`config.mk`:
```
export PLATFORM = asap7
export DESIGN_NAME = timer_dev_flat
export DESIGN_NICKNAME = d
export VERILOG_FILES = /design/src/rtl/timer_dev_pkg.sv /design/src/rtl/timer_dev_if.sv /design/src/rtl/timer_dev.sv /design/src/flat_wrapper.sv
export SDC_FILE = /design/constraint.sdc
export NUM_CORES = 1
export LEC_CHECK = 0
export BUFFER_PORTS_ARGS = -buffer_cell BUFx4_ASAP7_75t_R
export CELL_PAD_IN_SITES_DETAIL_PLACEMENT = 0
export CELL_PAD_IN_SITES_GLOBAL_PLACEMENT = 2
export CORE_AREA = 1 1 15.5 15.7
export CORNER = TC
export CTS_BUF_LIST = BUFx8_ASAP7_75t_R BUFx16f_ASAP7_75t_R
export DETAILED_ROUTE_END_ITERATION = 6
export DIE_AREA = 0 0 16.5 16.7
export HOLD_SLACK_MARGIN = 12.0
export PLACE_DENSITY = 0.78
export SKIP_LAST_GASP = 1
export SLEW_MARGIN = 20
export SYNTH_ARGS = -nofsm -noshare
export SYNTH_HDL_FRONTEND = slang
export SYNTH_SLANG_ARGS = --single-unit
```
`constraint.sdc`:
```
# times in ps, capacitances in fF
create_clock -name clk -period 288 [get_ports clk]
set_input_delay 57.6 -clock clk [delete_from_list [all_inputs] [get_ports clk]]
set_output_delay 57.6 -clock clk [all_outputs]
set_load 0.5 [all_outputs]
```
`src/rtl/timer_dev_pkg.sv`:
```
// Shared definitions for the countdown timer peripheral: register offsets,
// CTRL bit positions, mode encodings and the sequencer state type.
package timer_pkg;

    localparam logic [1:0] REG_CTRL   = 2'd0;
    localparam logic [1:0] REG_PRESET = 2'd1;
    localparam logic [1:0] REG_COUNT  = 2'd2;

    localparam int CTRL_W       = 4;
    localparam int CTRL_EN      = 0;
    localparam int CTRL_MODE_LO = 1;
    localparam int CTRL_MODE_HI = 2;
    localparam int CTRL_IM      = 3;

    localparam logic [1:0] MODE_ONESHOT = 2'b00;
    localparam logic [1:0] MODE_RELOAD  = 2'b01;

    typedef enum logic [1:0] {
        IDLE = 2'd0,
        LOAD = 2'd1,
        CNT  = 2'd2,
        INT  = 2'd3
    } state_t;

endpackage

```
`src/rtl/timer_dev_if.sv`:
```
// Bridge-side bus of the timer: the bridge (master) drives address, strobe and
// write data; the timer (slave) answers with read data and its interrupt line.
interface timer_dev_if;
    logic [31:0] addr;
    logic        WE;
    logic [31:0] WD;
    logic [31:0] RD;
    logic        IRQ;

    modport master (output addr, output WE, output WD, input RD, input IRQ);
    modport slave  (input addr, input WE, input WD, output RD, output IRQ);
endinterface

```
`src/rtl/timer_dev.sv`:
```
// Memory-mapped countdown timer: CTRL/PRESET/COUNT registers, a four-state
// load/count/interrupt sequencer and a combinational read mux.
module timer_dev
    import timer_pkg::*;
#(
    parameter int CNT_W     = 32,
    parameter bit RELOAD_EN = 1'b1
) (
    input  logic        clk,
    input  logic        reset,
    timer_dev_if.slave  bus
);

    logic [CTRL_W-1:0] ctrl_reg,     ctrl_next;
    logic [CNT_W-1:0]  preset_reg,   preset_next;
    logic [CNT_W-1:0]  count_reg,    count_next;
    logic              irq_flag_reg, irq_flag_next;
    state_t            state_reg,    state_next;

    logic        wr_ctrl;
    logic        wr_preset;
    logic        reload_mode;
    logic        irq_set;
    logic [31:0] rd_val;
    logic        unused_bus;

    assign wr_ctrl     = bus.WE && (bus.addr[3:2] == REG_CTRL);
    assign wr_preset   = bus.WE && (bus.addr[3:2] == REG_PRESET);
    assign reload_mode = RELOAD_EN && (ctrl_reg[CTRL_MODE_HI:CTRL_MODE_LO] == MODE_RELOAD);
    assign unused_bus  = ^{bus.addr[31:4], bus.addr[1:0], bus.WD[31:CTRL_W]};

    always_ff @(posedge clk or negedge reset) begin
        if (!reset) begin
            ctrl_reg     <= '0;
            preset_reg   <= '0;
            count_reg    <= '0;
            irq_flag_reg <= 1'b0;
            state_reg    <= IDLE;
        end else begin
            ctrl_reg     <= ctrl_next;
            preset_reg   <= preset_next;
            count_reg    <= count_next;
            irq_flag_reg <= irq_flag_next;
            state_reg    <= state_next;
        end
    end

    always_comb begin
        ctrl_next     = ctrl_reg;
        preset_next   = preset_reg;
        count_next    = count_reg;
        irq_flag_next = irq_flag_reg;
        state_next    = state_reg;
        irq_set       = 1'b0;

        case (state_reg)
            IDLE: begin
                if (ctrl_reg[CTRL_EN]) state_next = LOAD;
            end
            LOAD: begin
                count_next = preset_reg;
                state_next = CNT;
            end
            CNT: begin
                if (!ctrl_reg[CTRL_EN]) begin
                    state_next = IDLE;
                end else if (count_reg > CNT_W'(1)) begin
                    count_next = count_reg - CNT_W'(1);
                end else begin
                    // Terminal step also covers PRESET=0, so COUNT never wraps
                    count_next = '0;
                    irq_set    = 1'b1;
                    state_next = INT;
                end
            end
            INT: begin
                if (reload_mode) begin
                    irq_flag_next = 1'b0;
                    state_next    = LOAD;
                end else begin
                    ctrl_next[CTRL_EN] = 1'b0;
                    state_next         = IDLE;
                end
            end
            default: state_next = IDLE;
        endcase

        // Bus writes are applied last so a CPU write to CTRL overrides the
        // one-shot EN clear in the same cycle.
        if (wr_ctrl)   ctrl_next   = bus.WD[CTRL_W-1:0];
        if (wr_preset) preset_next = bus.WD[CNT_W-1:0];

        if (irq_set)                     irq_flag_next = 1'b1;
        else if (wr_ctrl || wr_preset)   irq_flag_next = 1'b0;
    end

    always_comb begin
        rd_val = '0;
        case (bus.addr[3:2])
            REG_CTRL:   rd_val[CTRL_W-1:0] = ctrl_reg;
            REG_PRESET: rd_val[CNT_W-1:0]  = preset_reg;
            REG_COUNT:  rd_val[CNT_W-1:0]  = count_reg;
            default:    rd_val             = '0;
        endcase
    end

    assign bus.RD  = rd_val;
    assign bus.IRQ = irq_flag_reg & ctrl_reg[CTRL_IM];

endmodule
```
`src/flat_wrapper.sv`:
```
// flat-port wrapper written by rule: the top's interface ports become plain ports
module timer_dev_flat import timer_pkg::*;
#(
    parameter int CNT_W     = 32,
    parameter bit RELOAD_EN = 1'b1
)
  (clk, reset, bus_addr, bus_WE, bus_WD, bus_RD, bus_IRQ);
  timer_dev_if bus_i ();
  input  logic clk;
  input  logic reset;
  input wire logic [$bits(bus_i.addr)-1:0] bus_addr;
  input wire logic [$bits(bus_i.WE)-1:0] bus_WE;
  input wire logic [$bits(bus_i.WD)-1:0] bus_WD;
  output wire logic [$bits(bus_i.RD)-1:0] bus_RD;
  output wire logic [$bits(bus_i.IRQ)-1:0] bus_IRQ;
  assign bus_i.addr = bus_addr;
  assign bus_i.WE = bus_WE;
  assign bus_i.WD = bus_WD;
  assign bus_RD = bus_i.RD;
  assign bus_IRQ = bus_i.IRQ;
  timer_dev #(.CNT_W(CNT_W), .RELOAD_EN(RELOAD_EN)) u_core (.clk(clk), .reset(reset), .bus(bus_i));
endmodule
```
; ---- Yosys cells after proc, flatten, opt, wreduce, memory -nomap -nowiden
; Cells that the tools add are included.
[word_totals]
wordCells = 52
reg_bits = 71
inputBits = 67
[op_classes]
add_sub_neg = 1
reduce_logical = 13
magnitude_cmp = 1
n_bitwise = 1
muxes = 20
n_eq_ne = 10
[op_table]
columns = cell, count
row1 = two-way mux 32 bit, 2
row2 = one-hot mux 32 bit (2 select lines), 1
row3 = one-hot mux 28 bit (2 select lines), 1
row4 = > comparator 32 x 1 -> 1 bit (second input constant), 1
row5 = subtractor 32 x 1 -> 32 bit (second input constant), 1
row6 = one-hot mux 4 bit (3 select lines), 1
row7 = two-way mux 1 bit, 11
row8 = one-hot mux 2 bit (4 select lines), 1
row9 = AND reduction 2 bit, 4
row10 = equality test 2 x 1 -> 1 bit (second input constant), 3
row11 = equality test 2 bit (second input constant), 3
row12 = two-way mux 2 bit, 3
row13 = inequality test 2 x 1 -> 1 bit (second input constant), 3
row14 = nonzero test 3 bit, 2
row15 = logical NOT 2 bit, 2
row16 = nonzero test 2 bit, 2
row17 = inequality test 3 bit (second input constant), 1
row18 = logical AND 1 bit, 2
row19 = bitwise AND 1 bit, 1
row20 = logical OR 1 bit, 1

; ---- Longest topological paths before layout
; Gate-level depths: netlist of the first run.
[logic_depth]
ltp_word = 6
depth_mapped = 8
mapped_depth_nobuf = 6

; ---- Least setup slack after synthesis of the first run
; OpenSTA, ideal clock, no wires.
[synth_path]
path_type = input to output
startpoint = input port bus_addr[3]
endpoint = output port bus_RD[11]
path_stages = 5
path_slack_ps = -14.5
required_ps = 230.4
arrival_ps = 244.9
path_buffers = 2
cell_sequence = BUFx2 -> INVx1 -> NAND2x1 -> BUFx2 -> OAI22x1
[synth_between]
elab_chain_len = 2
word_cells_on_any_way = 3
[synth_lines]
columns = item, line_no
row1 = start: declaration, flat_wrapper.sv:11  ; input wire logic [$bits(bus_i.addr)-1:0] bus_addr;
row2 = equality test 2 bit / equality test 2 x 1 -> 1 bit (equally long branches), timer_dev.sv:99  ; case (bus.addr[3:2])
row3 = one-hot mux 28 bit (2 select lines) *, timer_dev.sv:99
row4 = end: declaration, flat_wrapper.sv:14  ; output wire logic [$bits(bus_i.RD)-1:0] bus_RD;
; Every way passes the cells marked *; elsewhere a longest branch is shown, timed or not.

; ---- Worst setup path in the final report of the first run
[layout_path]
startpoint = register u_core.count_reg[15]
endpoint = register u_core.count_reg[25]
[layout_between]
elab_chain_len = 4
word_cells_on_any_way = 5
[layout_lines]
columns = item, line_no
row1 = start: declaration, timer_dev.sv:16  ; logic [CNT_W-1:0] count_reg, count_next;
row2 = start signal: assignment, timer_dev.sv:42  ; count_reg <= count_next;
row3 = subtractor 32 x 1 -> 32 bit / > comparator 32 x 1 -> 1 bit (equally long branches), "timer_dev.sv:68, timer_dev.sv:67"
row4 = two-way mux 32 bit *, timer_dev.sv:67  ; end else if (count_reg > CNT_W'(1)) begin
row5 = two-way mux 32 bit *, timer_dev.sv:65  ; if (!ctrl_reg[CTRL_EN]) begin
row6 = one-hot mux 32 bit (2 select lines) *, timer_dev.sv:56  ; case (state_reg)
; Every way passes the cells marked *; elsewhere a longest branch is shown, timed or not. The select of a mux whose other input is x is not followed.
; A chain may end at the register's enable or synchronous reset.

==> run_summary.xml, run 1 <==
<?xml version="1.0" encoding="UTF-8"?>
<metrics>
  <group name="clock_tree">
    <metric name="worst_setup_hold_path_clk_slew" unit="ps">16</metric>
    <metric name="cts_buffer_depth" unit="">2</metric>
    <metric name="root_buffer" unit="">BUFx8_ASAP7_75t_R</metric>
    <metric name="clkSinkCount" unit="">71</metric>
    <metric name="tritoncts_buffers" unit="">9</metric>
    <metric name="tritoncts" unit="">built</metric>
    <metric name="clk_latency" unit="ps">54</metric>
    <metric name="ctsHtreeMaxLevel" unit="">3</metric>
  </group>
  <group name="die">
    <metric name="design.die.area" unit="um2">276</metric>
    <metric name="width_of_the_chip" unit="um">16.5</metric>
    <metric name="start_util" unit="">0.330</metric>
    <metric name="placeableCoreArea" unit="um2">211</metric>
    <metric name="placement_rows" unit="">54</metric>
    <metric name="fp.dieH" unit="um">16.7</metric>
    <metric name="pin_count" unit="">100</metric>
  </group>
  <group name="finish">
    <metric name="final_core_utilization" unit="">0.414</metric>
    <metric name="instances_no_fill" unit="">785</metric>
    <metric name="insertedDiodeCount" unit="">0</metric>
    <metric name="share_of_final_layout_standard_cells_stronger_than_drive_strength_1" unit="">0.316</metric>
    <metric name="area_growth_syn_to_layout" unit="%">25.7</metric>
    <metric name="layout.nets" unit="">740</metric>
  </group>
  <group name="worst_setup_path">
    <metric name="critical_path.startpoint" unit="">u_core.count_reg[15]</metric>
    <metric name="setup.worst_path.end_class" unit="">flip-flop</metric>
    <metric name="cp_data_required_time" unit="ps">325</metric>
    <metric name="worst_r2r_startpoint" unit="">u_core.count_reg[15]</metric>
    <metric name="worstPathMaxFanout" unit="">4</metric>
    <metric name="worst-endpoint-arrival" unit="ps">320</metric>
    <metric name="critPathLaunchType" unit="">flip-flop</metric>
    <metric name="path_class" unit="">flip-flop to flip-flop</metric>
  </group>
  <group name="global_routing">
    <metric name="grt_first_pass_wirelength" unit="mm">2.72</metric>
    <metric name="pin_count_of_the_biggest_net_entering_global_routing" unit="">72</metric>
    <metric name="grt_util_all_layers" unit="">0.0776</metric>
    <metric name="first_global_vias" unit="">5257</metric>
    <metric name="grt_ovf" unit="">0</metric>
  </group>
  <group name="detailed_routing">
    <metric name="postRouteAntennaNets" unit="">0</metric>
    <metric name="vias_after_detailed_routing" unit="">5628</metric>
    <metric name="via_per_inst" unit="">7.17</metric>
    <metric name="wl_per_cell" unit="um">2.22</metric>
    <metric name="initialDrtViolationCount" unit="">119</metric>
    <metric name="first_pass_iters" unit="">4</metric>
    <metric name="finalWirelength" unit="mm">1.74</metric>
    <metric name="drcViolationCount" unit="">0</metric>
  </group>
  <group name="yosys">
    <metric name="combinational_family_with_the_most_area_after_synthesis" unit="">compound AO/OA/AOI/OAI gates</metric>
    <metric name="synth_compound_gate_area_share" unit="">0.288</metric>
    <metric name="postSynthCellCount" unit="">505</metric>
    <metric name="avgSynthCellArea" unit="um2">0.138</metric>
    <metric name="synth_flop_cell" unit="">DFFASRHQNx1_ASAP7_75t_R</metric>
    <metric name="seq_area_frac_synth" unit="">0.387</metric>
    <metric name="synth_async_sr_flop_share" unit="">1.00</metric>
    <metric name="mappedNetlistArea" unit="um2">69.6</metric>
    <metric name="yosysTopAreaCellShare" unit="">0.387</metric>
    <metric name="xor_xnor_share_of_the_synthesized_area" unit="">0.00922</metric>
    <metric name="cell_with_the_most_instances_after_synthesis" unit="">AO21x1_ASAP7_75t_R</metric>
    <metric name="synth.lib_cells_used.distinct" unit="">35</metric>
    <metric name="ys_ff_latch" unit="">71</metric>
    <metric name="synthSimpleGateAreaFrac" unit="">0.238</metric>
    <metric name="synth.cells.most_frequent" unit="">AO21x1_ASAP7_75t_R, DFFASRHQNx1_ASAP7_75t_R, NOR2x1_ASAP7_75t_R</metric>
    <metric name="most_area_hungry_cell_type_in_the_yosys_netlist" unit="">DFFASRHQNx1_ASAP7_75t_R</metric>
    <metric name="leading_post_synthesis_cells_by_cell_area" unit="">DFFASRHQNx1_ASAP7_75t_R, AO21x1_ASAP7_75t_R, OAI22x1_ASAP7_75t_R, NOR2x1_ASAP7_75t_R, NAND2x1_ASAP7_75t_R</metric>
    <metric name="synth_warnings" unit="">1</metric>
    <metric name="synthAdderAreaFrac" unit="">0</metric>
  </group>
  <group name="power_and_ir_drop">
    <metric name="ir_drop" unit="uV">4520</metric>
    <metric name="cellPowerDensity" unit="nW/um2">19200</metric>
    <metric name="p_leak" unit="nW">62.8</metric>
  </group>
  <group name="placement">
    <metric name="place_hpwl" unit="mm">1.25</metric>
    <metric name="dp.cells" unit="">767</metric>
    <metric name="final_estimated_routing_congestion_in_global_placement" unit="">0.558</metric>
    <metric name="io_buffers" unit="">69</metric>
  </group>
  <group name="timing">
    <metric name="setup_viol" unit="">0</metric>
    <metric name="finalHoldViolCount" unit="">0</metric>
    <metric name="final-max-slew-violation-count" unit="">0</metric>
    <metric name="worst_slew_margin_rel" unit="">0.435</metric>
    <metric name="whs" unit="ps">30.3</metric>
    <metric name="finalCritPeriodShare" unit="">0.984</metric>
    <metric name="finClkSkew" unit="ps">3.30</metric>
    <metric name="final.min_clock_period" unit="ps">283</metric>
    <metric name="fmaxAchievable" unit="MHz">3530</metric>
    <metric name="tightest_pin_transition" unit="ps">181</metric>
    <metric name="grt_setup_unrepaired" unit="">yes</metric>
  </group>
  <group name="flow_run">
    <metric name="maxcap_violations" unit="">0</metric>
  </group>
  <group name="status">
    <metric name="outcome" unit="">completed</metric>
  </group>
  <group name="worst_hold_path">
    <metric name="worstHoldStart" unit="">bus_WD[18]</metric>
    <metric name="worstHoldPathType" unit="">input port to flip-flop</metric>
  </group>
</metrics>
-- worst paths after layout --
path / end / cells past startpoint / slack (ps)
worst max-delay path: u_core.count_reg[25] / 5 / 5
worst min-delay path: u_core.preset_reg[18] / 2 / 30
worst max register to register: u_core.count_reg[25] / 5 / 5
worst min register to register: u_core.irq_flag_reg / 2 / 76
max in group asynchronous: u_core.count_reg[18] / 1 / 209
min in group asynchronous: u_core.ctrl_reg[1] / 1 / 38
-- cell type report --
cell class / instances / area [um2]
clock buffers: 10 / 1.75
repair buffers: 135 / 13.4
well taps: 108 / 3.15
tie cells: 71 / 3.11
inverters: 31 / 1.39
clock inverters: 5 / 0.233
flip-flops and latches: 71 / 26.9
fillers: 1075 / 124
multi-input cells: 354 / 37.5
-- routing by layer --
metal	track usage	vias to the layer above	wire length, um
M7	0	-	0
M4	0.0213	54	145
M1	-	2090	-
M3	0.156	314	874
M6	0	0	0
M2	0.181	3170	668
M5	0.0211	0	51
-- report_power, final --
part / internal, W / switching, W / total [W] / leakage [nW]
Clock: 0.000121 / 0.000105 / 0.000225 / 2.54
Sequential: 0.000411 / 0.000102 / 0.000513 / 12.4
Combinational: 0.000479 / 0.000456 / 0.000936 / 47.8
-- through the flow --
stage / setup WS [ps] / TNS [ps] / area [um2] / power [W]
after floorplan: 0.217 / 0 / 72.9 / 0.00123
after global placement: 6.84 / 0 / 85.1 / 0.00144
after detailed placement: 4.10 / 0 / 85.1 / 0.00145
after CTS: 4.45 / 0 / 87.1 / 0.00167
after global routing: -1.02 / -1.02 / 87.4 / 0.00174
final: 4.68 / 0 / 87.4 / 0.00167
-- layout by cell type (no fill, tap or decap), types with 8 or more instances in the layout --
master / netlist / final
BUFx8_ASAP7_75t_R: 0 / 10
NAND2x1_ASAP7_75t_R: 44 / 43
AO32x1_ASAP7_75t_R: 22 / 22
BUFx3_ASAP7_75t_R: 16 / 57
AND3x1_ASAP7_75t_R: 18 / 16
BUFx6f_ASAP7_75t_R: 4 / 8
TIEHIx1_ASAP7_75t_R: 1 / 71
AO21x1_ASAP7_75t_R: 74 / 74
DFFASRHQNx1_ASAP7_75t_R: 71 / 71
OAI22x1_ASAP7_75t_R: 35 / 35
AND2x2_ASAP7_75t_R: 16 / 16
OA211x2_ASAP7_75t_R: 14 / 14
NOR2x1_ASAP7_75t_R: 46 / 46
OA21x2_ASAP7_75t_R: 14 / 14
AND4x1_ASAP7_75t_R: 26 / 25
INVx1_ASAP7_75t_R: 30 / 33
BUFx4_ASAP7_75t_R: 0 / 69
-- cell families after synthesis --
family                 after synthesis
XOR/XNOR                             4
flip-flops                          71
AO/OA/AOI/OAI                      177
other                                1
AND/OR/NAND/NOR                    173
buffers and inverters               79
-- worst max-delay path, stage by stage, from the launching register on --
cell and delay [ps]:
DFFASRHQNx1_ASAP7_75t_R 64, AND4x2_ASAP7_75t_R 48, AND5x2_ASAP7_75t_R 47, AND5x2_ASAP7_75t_R 45
AND4x1_ASAP7_75t_R 33, AO211x2_ASAP7_75t_R 27
-- what timing repair did --
action | 4_1_cts | 5_1_grt
endpoints found under the setup margin | 0 | 18
resized for setup | 0 | 2
hold buffers | 0 | 0
setup buffers | 0 | 3
Note: power is estimated with default switching activity, not from simulation.
==> run 2, diff against run 1 <==
MAX_ROUTING_LAYER = M5   (was not set)
==> run 2 against run 1 <==
Setup slack gained 0.39 ps. Cell count is the same. Critical path type unchanged. Hold slack gained 0.34 ps. Via count shrank 0.18%. Clock-buffer cell count grew 3. Global-route usage grew 2.2 points. Largest power group unchanged. First-iteration DRC count grew 38%.
==> run_summary.xml, run 2 (synthesis gave the netlist of run 1 again) <==
<?xml version="1.0" encoding="UTF-8"?>
<metrics>
  <group name="worst_setup_path">
    <metric name="path_class" unit="">flip-flop to flip-flop</metric>
    <metric name="worstPathMaxFanout" unit="">4</metric>
    <metric name="setup.worst_path.end_class" unit="">flip-flop</metric>
    <metric name="critPathLaunchType" unit="">flip-flop</metric>
    <metric name="worst-endpoint-arrival" unit="ps">319</metric>
    <metric name="cp_data_required_time" unit="ps">324</metric>
    <metric name="timing.reg2reg.setup_slack" unit="ps">5</metric>
  </group>
  <group name="clock_tree">
    <metric name="cts_buffer_depth" unit="">2</metric>
    <metric name="tritoncts" unit="">built</metric>
    <metric name="tritoncts_buffers" unit="">9</metric>
    <metric name="clk_latency" unit="ps">54</metric>
    <metric name="ctsHtreeMaxLevel" unit="">3</metric>
    <metric name="clkSinkCount" unit="">71</metric>
    <metric name="worst_setup_hold_path_clk_slew" unit="ps">16</metric>
    <metric name="root_buffer" unit="">BUFx8_ASAP7_75t_R</metric>
  </group>
  <group name="die">
    <metric name="placeableCoreArea" unit="um2">211</metric>
    <metric name="fp.dieH" unit="um">16.7</metric>
    <metric name="design.die.area" unit="um2">276</metric>
    <metric name="start_util" unit="">0.330</metric>
    <metric name="width_of_the_chip" unit="um">16.5</metric>
    <metric name="pin_count" unit="">100</metric>
    <metric name="placement_rows" unit="">54</metric>
  </group>
  <group name="timing">
    <metric name="fmaxAchievable" unit="MHz">3530</metric>
    <metric name="grt_setup_unrepaired" unit="">no</metric>
    <metric name="setup_viol" unit="">0</metric>
    <metric name="finClkSkew" unit="ps">3.25</metric>
    <metric name="finalHoldViolCount" unit="">0</metric>
    <metric name="worst_slew_margin_rel" unit="">0.440</metric>
    <metric name="finalCritPeriodShare" unit="">0.982</metric>
    <metric name="final-max-slew-violation-count" unit="">0</metric>
    <metric name="tightest_pin_transition" unit="ps">179</metric>
    <metric name="final.min_clock_period" unit="ps">283</metric>
    <metric name="finalSetupTns" unit="ps">0</metric>
  </group>
  <group name="finish">
    <metric name="insertedDiodeCount" unit="">0</metric>
    <metric name="layout.cells.most_common_list" unit="">AO21x1_ASAP7_75t_R, DFFASRHQNx1_ASAP7_75t_R, TIEHIx1_ASAP7_75t_R, BUFx4_ASAP7_75t_R, BUFx3_ASAP7_75t_R</metric>
    <metric name="layout.cells.most_common" unit="">AO21x1_ASAP7_75t_R</metric>
    <metric name="area_growth_syn_to_layout" unit="%">26.3</metric>
    <metric name="share_of_final_layout_standard_cells_stronger_than_drive_strength_1" unit="">0.322</metric>
    <metric name="layout.nets" unit="">739</metric>
    <metric name="nFillCells" unit="">1087</metric>
    <metric name="instances_no_fill" unit="">785</metric>
  </group>
  <group name="placement">
    <metric name="final_estimated_routing_congestion_in_global_placement" unit="">0.586</metric>
    <metric name="dp.cells" unit="">767</metric>
    <metric name="io_buffers" unit="">69</metric>
    <metric name="place_hpwl" unit="mm">1.25</metric>
  </group>
  <group name="detailed_routing">
    <metric name="via_per_inst" unit="">7.16</metric>
    <metric name="wl_per_cell" unit="um">2.21</metric>
    <metric name="initialDrtViolationCount" unit="">164</metric>
    <metric name="vias_after_detailed_routing" unit="">5618</metric>
    <metric name="postRouteAntennaNets" unit="">0</metric>
    <metric name="drcViolationCount" unit="">0</metric>
    <metric name="first_pass_iters" unit="">4</metric>
    <metric name="finalWirelength" unit="mm">1.73</metric>
  </group>
  <group name="global_routing">
    <metric name="first_global_vias" unit="">5370</metric>
    <metric name="grt_ovf" unit="">0</metric>
    <metric name="grt_first_pass_wirelength" unit="mm">2.71</metric>
    <metric name="grt_util_all_layers" unit="">0.100</metric>
    <metric name="pin_count_of_the_biggest_net_entering_global_routing" unit="">72</metric>
  </group>
  <group name="worst_hold_path">
    <metric name="worstHoldPathType" unit="">input port to flip-flop</metric>
  </group>
  <group name="flow_run">
    <metric name="maxcap_violations" unit="">0</metric>
  </group>
  <group name="power_and_ir_drop">
    <metric name="p_leak" unit="nW">63.5</metric>
    <metric name="cellPowerDensity" unit="nW/um2">19500</metric>
    <metric name="ir_drop" unit="uV">4670</metric>
  </group>
  <group name="status">
    <metric name="outcome" unit="">completed</metric>
  </group>
</metrics>
[run 2: cell types whose count changed in the layout (fill, tap and decap cells not counted)]
cell	previous run	this run
AND3x1_ASAP7_75t_R	16	15
AND3x2_ASAP7_75t_R	2	3
INVx1_ASAP7_75t_R	33	30
INVx3_ASAP7_75t_R	0	2
BUFx8_ASAP7_75t_R	10	13
BUFx3_ASAP7_75t_R	57	56
INVx2_ASAP7_75t_R	3	2
[run 2: power by group]
part	switching [W]	internal (W)
clock network	0.000109	0.000155
logic	0.000458	0.000479
registers	0.000101	0.000411
total	0.000668	0.00105
[run 2: worst paths after layout]
check                                     startpoint                    end  cells after the start
worst max-delay path            u_core.count_reg[15]   u_core.count_reg[25]                      5
worst min-delay path                      bus_WD[18]  u_core.preset_reg[18]                      2
min in group asynchronous                      reset     u_core.ctrl_reg[1]                      1
worst max register to register  u_core.count_reg[15]   u_core.count_reg[25]                      5
worst min register to register   u_core.irq_flag_reg    u_core.irq_flag_reg                      2
max in group asynchronous                      reset  u_core.preset_reg[11]                      1
[run 2: through the flow]
stage / total power (W) / cell area, um2 / hold slack, ps / utilization / worst slack [ps]
after floorplan: 0.00123 / 72.9 / 36.4 / - / 0.217
after detailed placement: 0.00145 / 85.1 / 76.7 / 0.404 / 3.14
final: 0.00171 / 87.8 / 30.6 / 0.416 / 5.07
after global placement: 0.00144 / 85.1 / 75.4 / 0.404 / 6.82
after CTS: 0.00171 / 87.6 / 29.5 / 0.415 / 3.12
after global routing: 0.00178 / 87.8 / 27.4 / 0.416 / 1.65
[run 2: critical path, cell delays in order, from the launching register on]
cell and delay, ps:
DFFASRHQNx1_ASAP7_75t_R 64, AND4x2_ASAP7_75t_R 48, AND5x2_ASAP7_75t_R 46, AND5x2_ASAP7_75t_R 45, AND4x1_ASAP7_75t_R 33, AO211x2_ASAP7_75t_R 27
[run 2: what timing repair did]
action                     in CTS  in global routing
setup buffers                   0                  2
setup endpoints to repair       0                 23
hold endpoints to repair        0                  0
resized for setup               0                  3
hold buffers                    0                  0
[run 2: layout make-up]
class / count / area, um2 / share of cell area
Timing Repair Buffer: 134 / 13.3 / 0.152
Sequential cell: 71 / 26.9 / 0.306
Multi-Input combinational cell: 354 / 37.5 / 0.427
Inverter: 31 / 1.39 / 0.0158
Clock buffer: 13 / 2.27 / 0.0259
Tie cell: 71 / 3.11 / 0.0354
Tap cell: 108 / 3.15 / 0.0359
Clock inverter: 3 / 0.190 / 0.00216
[run 2: routing by layer]
metal  track usage  wire length (um)
M2           0.178               670
M3           0.159               878
M4          0.0180               138
M5          0.0176                44
M6               -                 0
M7               -                 0
==> run 3, diff against run 2 <==
ABC_AREA = 1   (was not set)
CORE_AREA = 1 1 16.1 16.3   (was 1 1 15.5 15.7)
DIE_AREA = 0 0 17.1 17.3   (was 0 0 16.5 16.7)
PLACE_DENSITY = 0.77   (was 0.78)
==> run 3 against run 2 <==
Via count fell by 4.2%. Clock-buffer cell count decreased by 3. Largest cell class unchanged. Design area rose by 6.1%. Critical endpoint is now u_core.count_reg[12]. Die area increased by 7.4%. Global-route usage decreased by 0.94 points. Utilization is 0.71 points lower. Sequential cell count unchanged. Synthesized cell count up 15%. First-iteration DRC count is 47% lower.
==> run_summary.xml, run 3 <==
<?xml version="1.0" encoding="UTF-8"?>
<metrics>
  <group name="finish">
    <metric name="area_growth_syn_to_layout" unit="%">26.3</metric>
    <metric name="insertedDiodeCount" unit="">0</metric>
    <metric name="share_of_final_layout_standard_cells_stronger_than_drive_strength_1" unit="">0.269</metric>
    <metric name="layout.cells.most_common" unit="">NOR2x1_ASAP7_75t_R</metric>
    <metric name="layout.nets" unit="">831</metric>
    <metric name="final_area" unit="um2">93.2</metric>
    <metric name="layout.cells.most_common_list" unit="">NOR2x1_ASAP7_75t_R, INVx1_ASAP7_75t_R, DFFASRHQNx1_ASAP7_75t_R, TIEHIx1_ASAP7_75t_R, BUFx4_ASAP7_75t_R</metric>
  </group>
  <group name="worst_setup_path">
    <metric name="worst-endpoint-arrival" unit="ps">318</metric>
    <metric name="critPathLaunchType" unit="">flip-flop</metric>
    <metric name="worstPathMaxFanout" unit="">15</metric>
    <metric name="crit_path_end" unit="">u_core.count_reg[12]</metric>
    <metric name="cp_data_required_time" unit="ps">323</metric>
    <metric name="rr_endpoint" unit="">u_core.count_reg[12]</metric>
    <metric name="timing.reg2reg.setup_slack" unit="ps">5</metric>
    <metric name="path_class" unit="">flip-flop to flip-flop</metric>
    <metric name="critical_path.slowest_cell" unit="">DFFASRHQNx1_ASAP7_75t_R</metric>
    <metric name="critical_path.startpoint" unit="">u_core.count_reg[11]</metric>
    <metric name="timing.critical_path.cells" unit="">NAND2x2 &gt; NOR2x2 &gt; NAND2x1 &gt; NOR2x1 &gt; AOI21x1 &gt; BUFx10 &gt; OAI21x1 &gt; AOI21x1</metric>
    <metric name="worst_r2r_startpoint" unit="">u_core.count_reg[11]</metric>
    <metric name="critical-path-max-stage-delay" unit="ps">76</metric>
    <metric name="setup.worst_path.end_class" unit="">flip-flop</metric>
    <metric name="r2r_cells" unit="">8</metric>
    <metric name="most_frequent_cp_cell" unit="">AOI21x1_ASAP7_75t_R</metric>
  </group>
  <group name="yosys">
    <metric name="synth_flop_cell" unit="">DFFASRHQNx1_ASAP7_75t_R</metric>
    <metric name="synth.lib_cells_used.distinct" unit="">27</metric>
    <metric name="most_area_hungry_cell_type_in_the_yosys_netlist" unit="">DFFASRHQNx1_ASAP7_75t_R</metric>
    <metric name="postSynthCellCount" unit="">579</metric>
    <metric name="synth_async_sr_flop_share" unit="">1.00</metric>
    <metric name="ys_ff_latch" unit="">71</metric>
    <metric name="mappedNetlistArea" unit="um2">73.8</metric>
    <metric name="yosysTopAreaCellShare" unit="">0.365</metric>
    <metric name="synth.cells.most_frequent" unit="">NOR2x1_ASAP7_75t_R, INVx1_ASAP7_75t_R, DFFASRHQNx1_ASAP7_75t_R</metric>
    <metric name="leading_post_synthesis_cells_by_cell_area" unit="">DFFASRHQNx1_ASAP7_75t_R, NOR2x1_ASAP7_75t_R, AO21x1_ASAP7_75t_R, NAND2x1_ASAP7_75t_R, AOI21x1_ASAP7_75t_R</metric>
    <metric name="seq_area_frac_synth" unit="">0.365</metric>
    <metric name="avgSynthCellArea" unit="um2">0.127</metric>
    <metric name="synth_warnings" unit="">1</metric>
    <metric name="cell_with_the_most_instances_after_synthesis" unit="">NOR2x1_ASAP7_75t_R</metric>
  </group>
  <group name="placement">
    <metric name="placedInstanceArea" unit="um2">89.8</metric>
    <metric name="io_buffers" unit="">69</metric>
    <metric name="place_hpwl" unit="mm">1.25</metric>
    <metric name="final_estimated_routing_congestion_in_global_placement" unit="">0.592</metric>
  </group>
  <group name="clock_tree">
    <metric name="clkSinkCount" unit="">71</metric>
    <metric name="ctsHtreeMaxLevel" unit="">3</metric>
    <metric name="cts_buffer_depth" unit="">2</metric>
    <metric name="cts_hold_buffers" unit="">0</metric>
    <metric name="clk_latency" unit="ps">55</metric>
    <metric name="tritoncts" unit="">built</metric>
    <metric name="root_buffer" unit="">BUFx8_ASAP7_75t_R</metric>
    <metric name="worst_setup_hold_path_clk_slew" unit="ps">18</metric>
    <metric name="tritoncts_buffers" unit="">9</metric>
  </group>
  <group name="detailed_routing">
    <metric name="routedLengthm2" unit="um">702</metric>
    <metric name="vias_after_detailed_routing" unit="">5384</metric>
    <metric name="first_pass_iters" unit="">3</metric>
    <metric name="postRouteAntennaNets" unit="">0</metric>
    <metric name="m3_length" unit="um">825</metric>
    <metric name="drcViolationCount" unit="">0</metric>
    <metric name="initialDrtViolationCount" unit="">87</metric>
    <metric name="via_per_inst" unit="">6.11</metric>
    <metric name="wl_per_cell" unit="um">1.88</metric>
    <metric name="finalWirelength" unit="mm">1.65</metric>
    <metric name="wl_m4" unit="um">76</metric>
  </group>
  <group name="die">
    <metric name="width_of_the_chip" unit="um">17.1</metric>
    <metric name="pin_count" unit="">100</metric>
    <metric name="placement_rows" unit="">56</metric>
    <metric name="start_util" unit="">0.324</metric>
    <metric name="fp.dieH" unit="um">17.3</metric>
    <metric name="design.die.area" unit="um2">296</metric>
    <metric name="placeableCoreArea" unit="um2">228</metric>
  </group>
  <group name="global_routing">
    <metric name="grt_first_pass_wirelength" unit="mm">2.65</metric>
    <metric name="grt_util_all_layers" unit="">0.0905</metric>
    <metric name="grt_ovf" unit="">0</metric>
    <metric name="first_global_vias" unit="">5439</metric>
    <metric name="pin_count_of_the_biggest_net_entering_global_routing" unit="">72</metric>
  </group>
  <group name="timing">
    <metric name="setup_viol" unit="">0</metric>
    <metric name="final-max-slew-violation-count" unit="">0</metric>
    <metric name="finalCritPeriodShare" unit="">0.983</metric>
    <metric name="finClkSkew" unit="ps">3.65</metric>
    <metric name="tightest_pin_transition" unit="ps">196</metric>
    <metric name="worst_slew_margin_rel" unit="">0.388</metric>
    <metric name="final.min_clock_period" unit="ps">283</metric>
    <metric name="fmaxAchievable" unit="MHz">3530</metric>
    <metric name="finalHoldViolCount" unit="">0</metric>
    <metric name="finalSetupTns" unit="ps">0</metric>
    <metric name="grt_setup_unrepaired" unit="">no</metric>
  </group>
  <group name="power_and_ir_drop">
    <metric name="power.share.clock" unit="">0.139</metric>
    <metric name="p_leak" unit="nW">65.4</metric>
    <metric name="seq_power_share" unit="">0.294</metric>
    <metric name="netSwitchingFraction" unit="">0.415</metric>
    <metric name="cellPowerDensity" unit="nW/um2">18600</metric>
    <metric name="p_int" unit="W">0.00101</metric>
    <metric name="ir_drop" unit="uV">5030</metric>
    <metric name="power.combinational.fraction" unit="">0.567</metric>
    <metric name="total_switching_power" unit="W">0.000721</metric>
  </group>
  <group name="status">
    <metric name="outcome" unit="">completed</metric>
  </group>
  <group name="worst_hold_path">
    <metric name="worstHoldPathType" unit="">input port to flip-flop</metric>
    <metric name="cells_on_worst_hold_path" unit="">2</metric>
  </group>
  <group name="flow_run">
    <metric name="maxcap_violations" unit="">0</metric>
  </group>
</metrics>
run 3: changes by cell type in the layout (fill, tap and decap cells not counted), sizes merged, moves of 21 or more:
cell	before	now
AND4	29	1
AO22	0	29
AO32	22	1
AOI21	6	36
INV	34	89
NAND2	46	79
NOR2	46	103
OAI22	35	0
run 3: how the worst min path moves through the flow:
stage / start / endpoint / slack, ps
after floorplan: reset / u_core.count_reg[0] / 36
after global placement: u_core.preset_reg[31] / u_core.count_reg[31] / 62
after detailed placement: u_core.preset_reg[31] / u_core.count_reg[31] / 63
after CTS: bus_WD[28] / u_core.preset_reg[28] / 28
after global routing: bus_WD[28] / u_core.preset_reg[28] / 27
final: bus_WD[28] / u_core.preset_reg[28] / 30
run 3: logic make-up (layout without fill, tap and decap cells):
kind of cell	Yosys count	in the layout	synth area share
AND/OR/NAND/NOR	214	214	0.273
AO/OA/AOI/OAI	169	169	0.253
buffers and inverters	112	232	0.0826
flip-flops	71	71	0.365
XOR/XNOR	12	12	0.0261
other	1	71	0.000593
run 3: power groups by stage:
stage	registers, W	logic, W	clock network [W]
after floorplan	0.000551	0.000671	0
after global placement	0.000518	0.000938	0
after detailed placement	0.000519	0.000947	0
after CTS	0.000513	0.000951	0.000246
after global routing	0.000518	0.00104	0.000256
final	0.000510	0.000983	0.000241
run 3: per-stage QoR:
step / total power, W / instances / worst slack, ps / hold WS, ps / util
2_1_floorplan: 0.00122 / 649 / -0.857 / 36.4 / -
3_3_place_gp: 0.00146 / 855 / 7.17 / 62.5 / 0.394
3_5_place_dp: 0.00147 / 855 / 2.53 / 63.1 / 0.394
4_1_cts: 0.00171 / 871 / 2.93 / 28.2 / 0.404
5_1_grt: 0.00181 / 881 / 0.281 / 27.0 / 0.409
6_report: 0.00173 / 881 / 5.04 / 29.7 / 0.409
run 3: worst max-delay path: cells and delay by family, from the launching register on:
| family | cells | cell delay (ps) |
|---|---|---|
| AND/OR/NAND/NOR | 4 | 87 |
| buffers and inverters | 1 | 36 |
| flip-flops | 1 | 76 |
| AO/OA/AOI/OAI | 3 | 56 |
run 3: layout make-up:
class	count	area (um2)
Tie cell	71	3.11
Inverter	83	3.65
Fill cell	1222	135
Timing Repair Buffer	133	13.2
Sequential cell	71	26.9
Multi-Input combinational cell	395	40.9
Tap cell	112	3.27
Clock inverter	6	0.437
Clock buffer	10	1.75
run 3: what timing repair did:
action | in CTS | in global routing
endpoints found under the setup margin | 0 | 26
setup buffers | 0 | 10
gates resized for setup | 0 | 5
run 3: per-layer routing:
metal,global-route usage,share of wire,vias to the layer above
M1,-,-,2158
M2,0.157,0.42,2993
M3,0.144,0.50,182
M4,0.0145,0.046,51
M5,0.0218,0.029,0
M6,-,0,0
M7,-,0,-
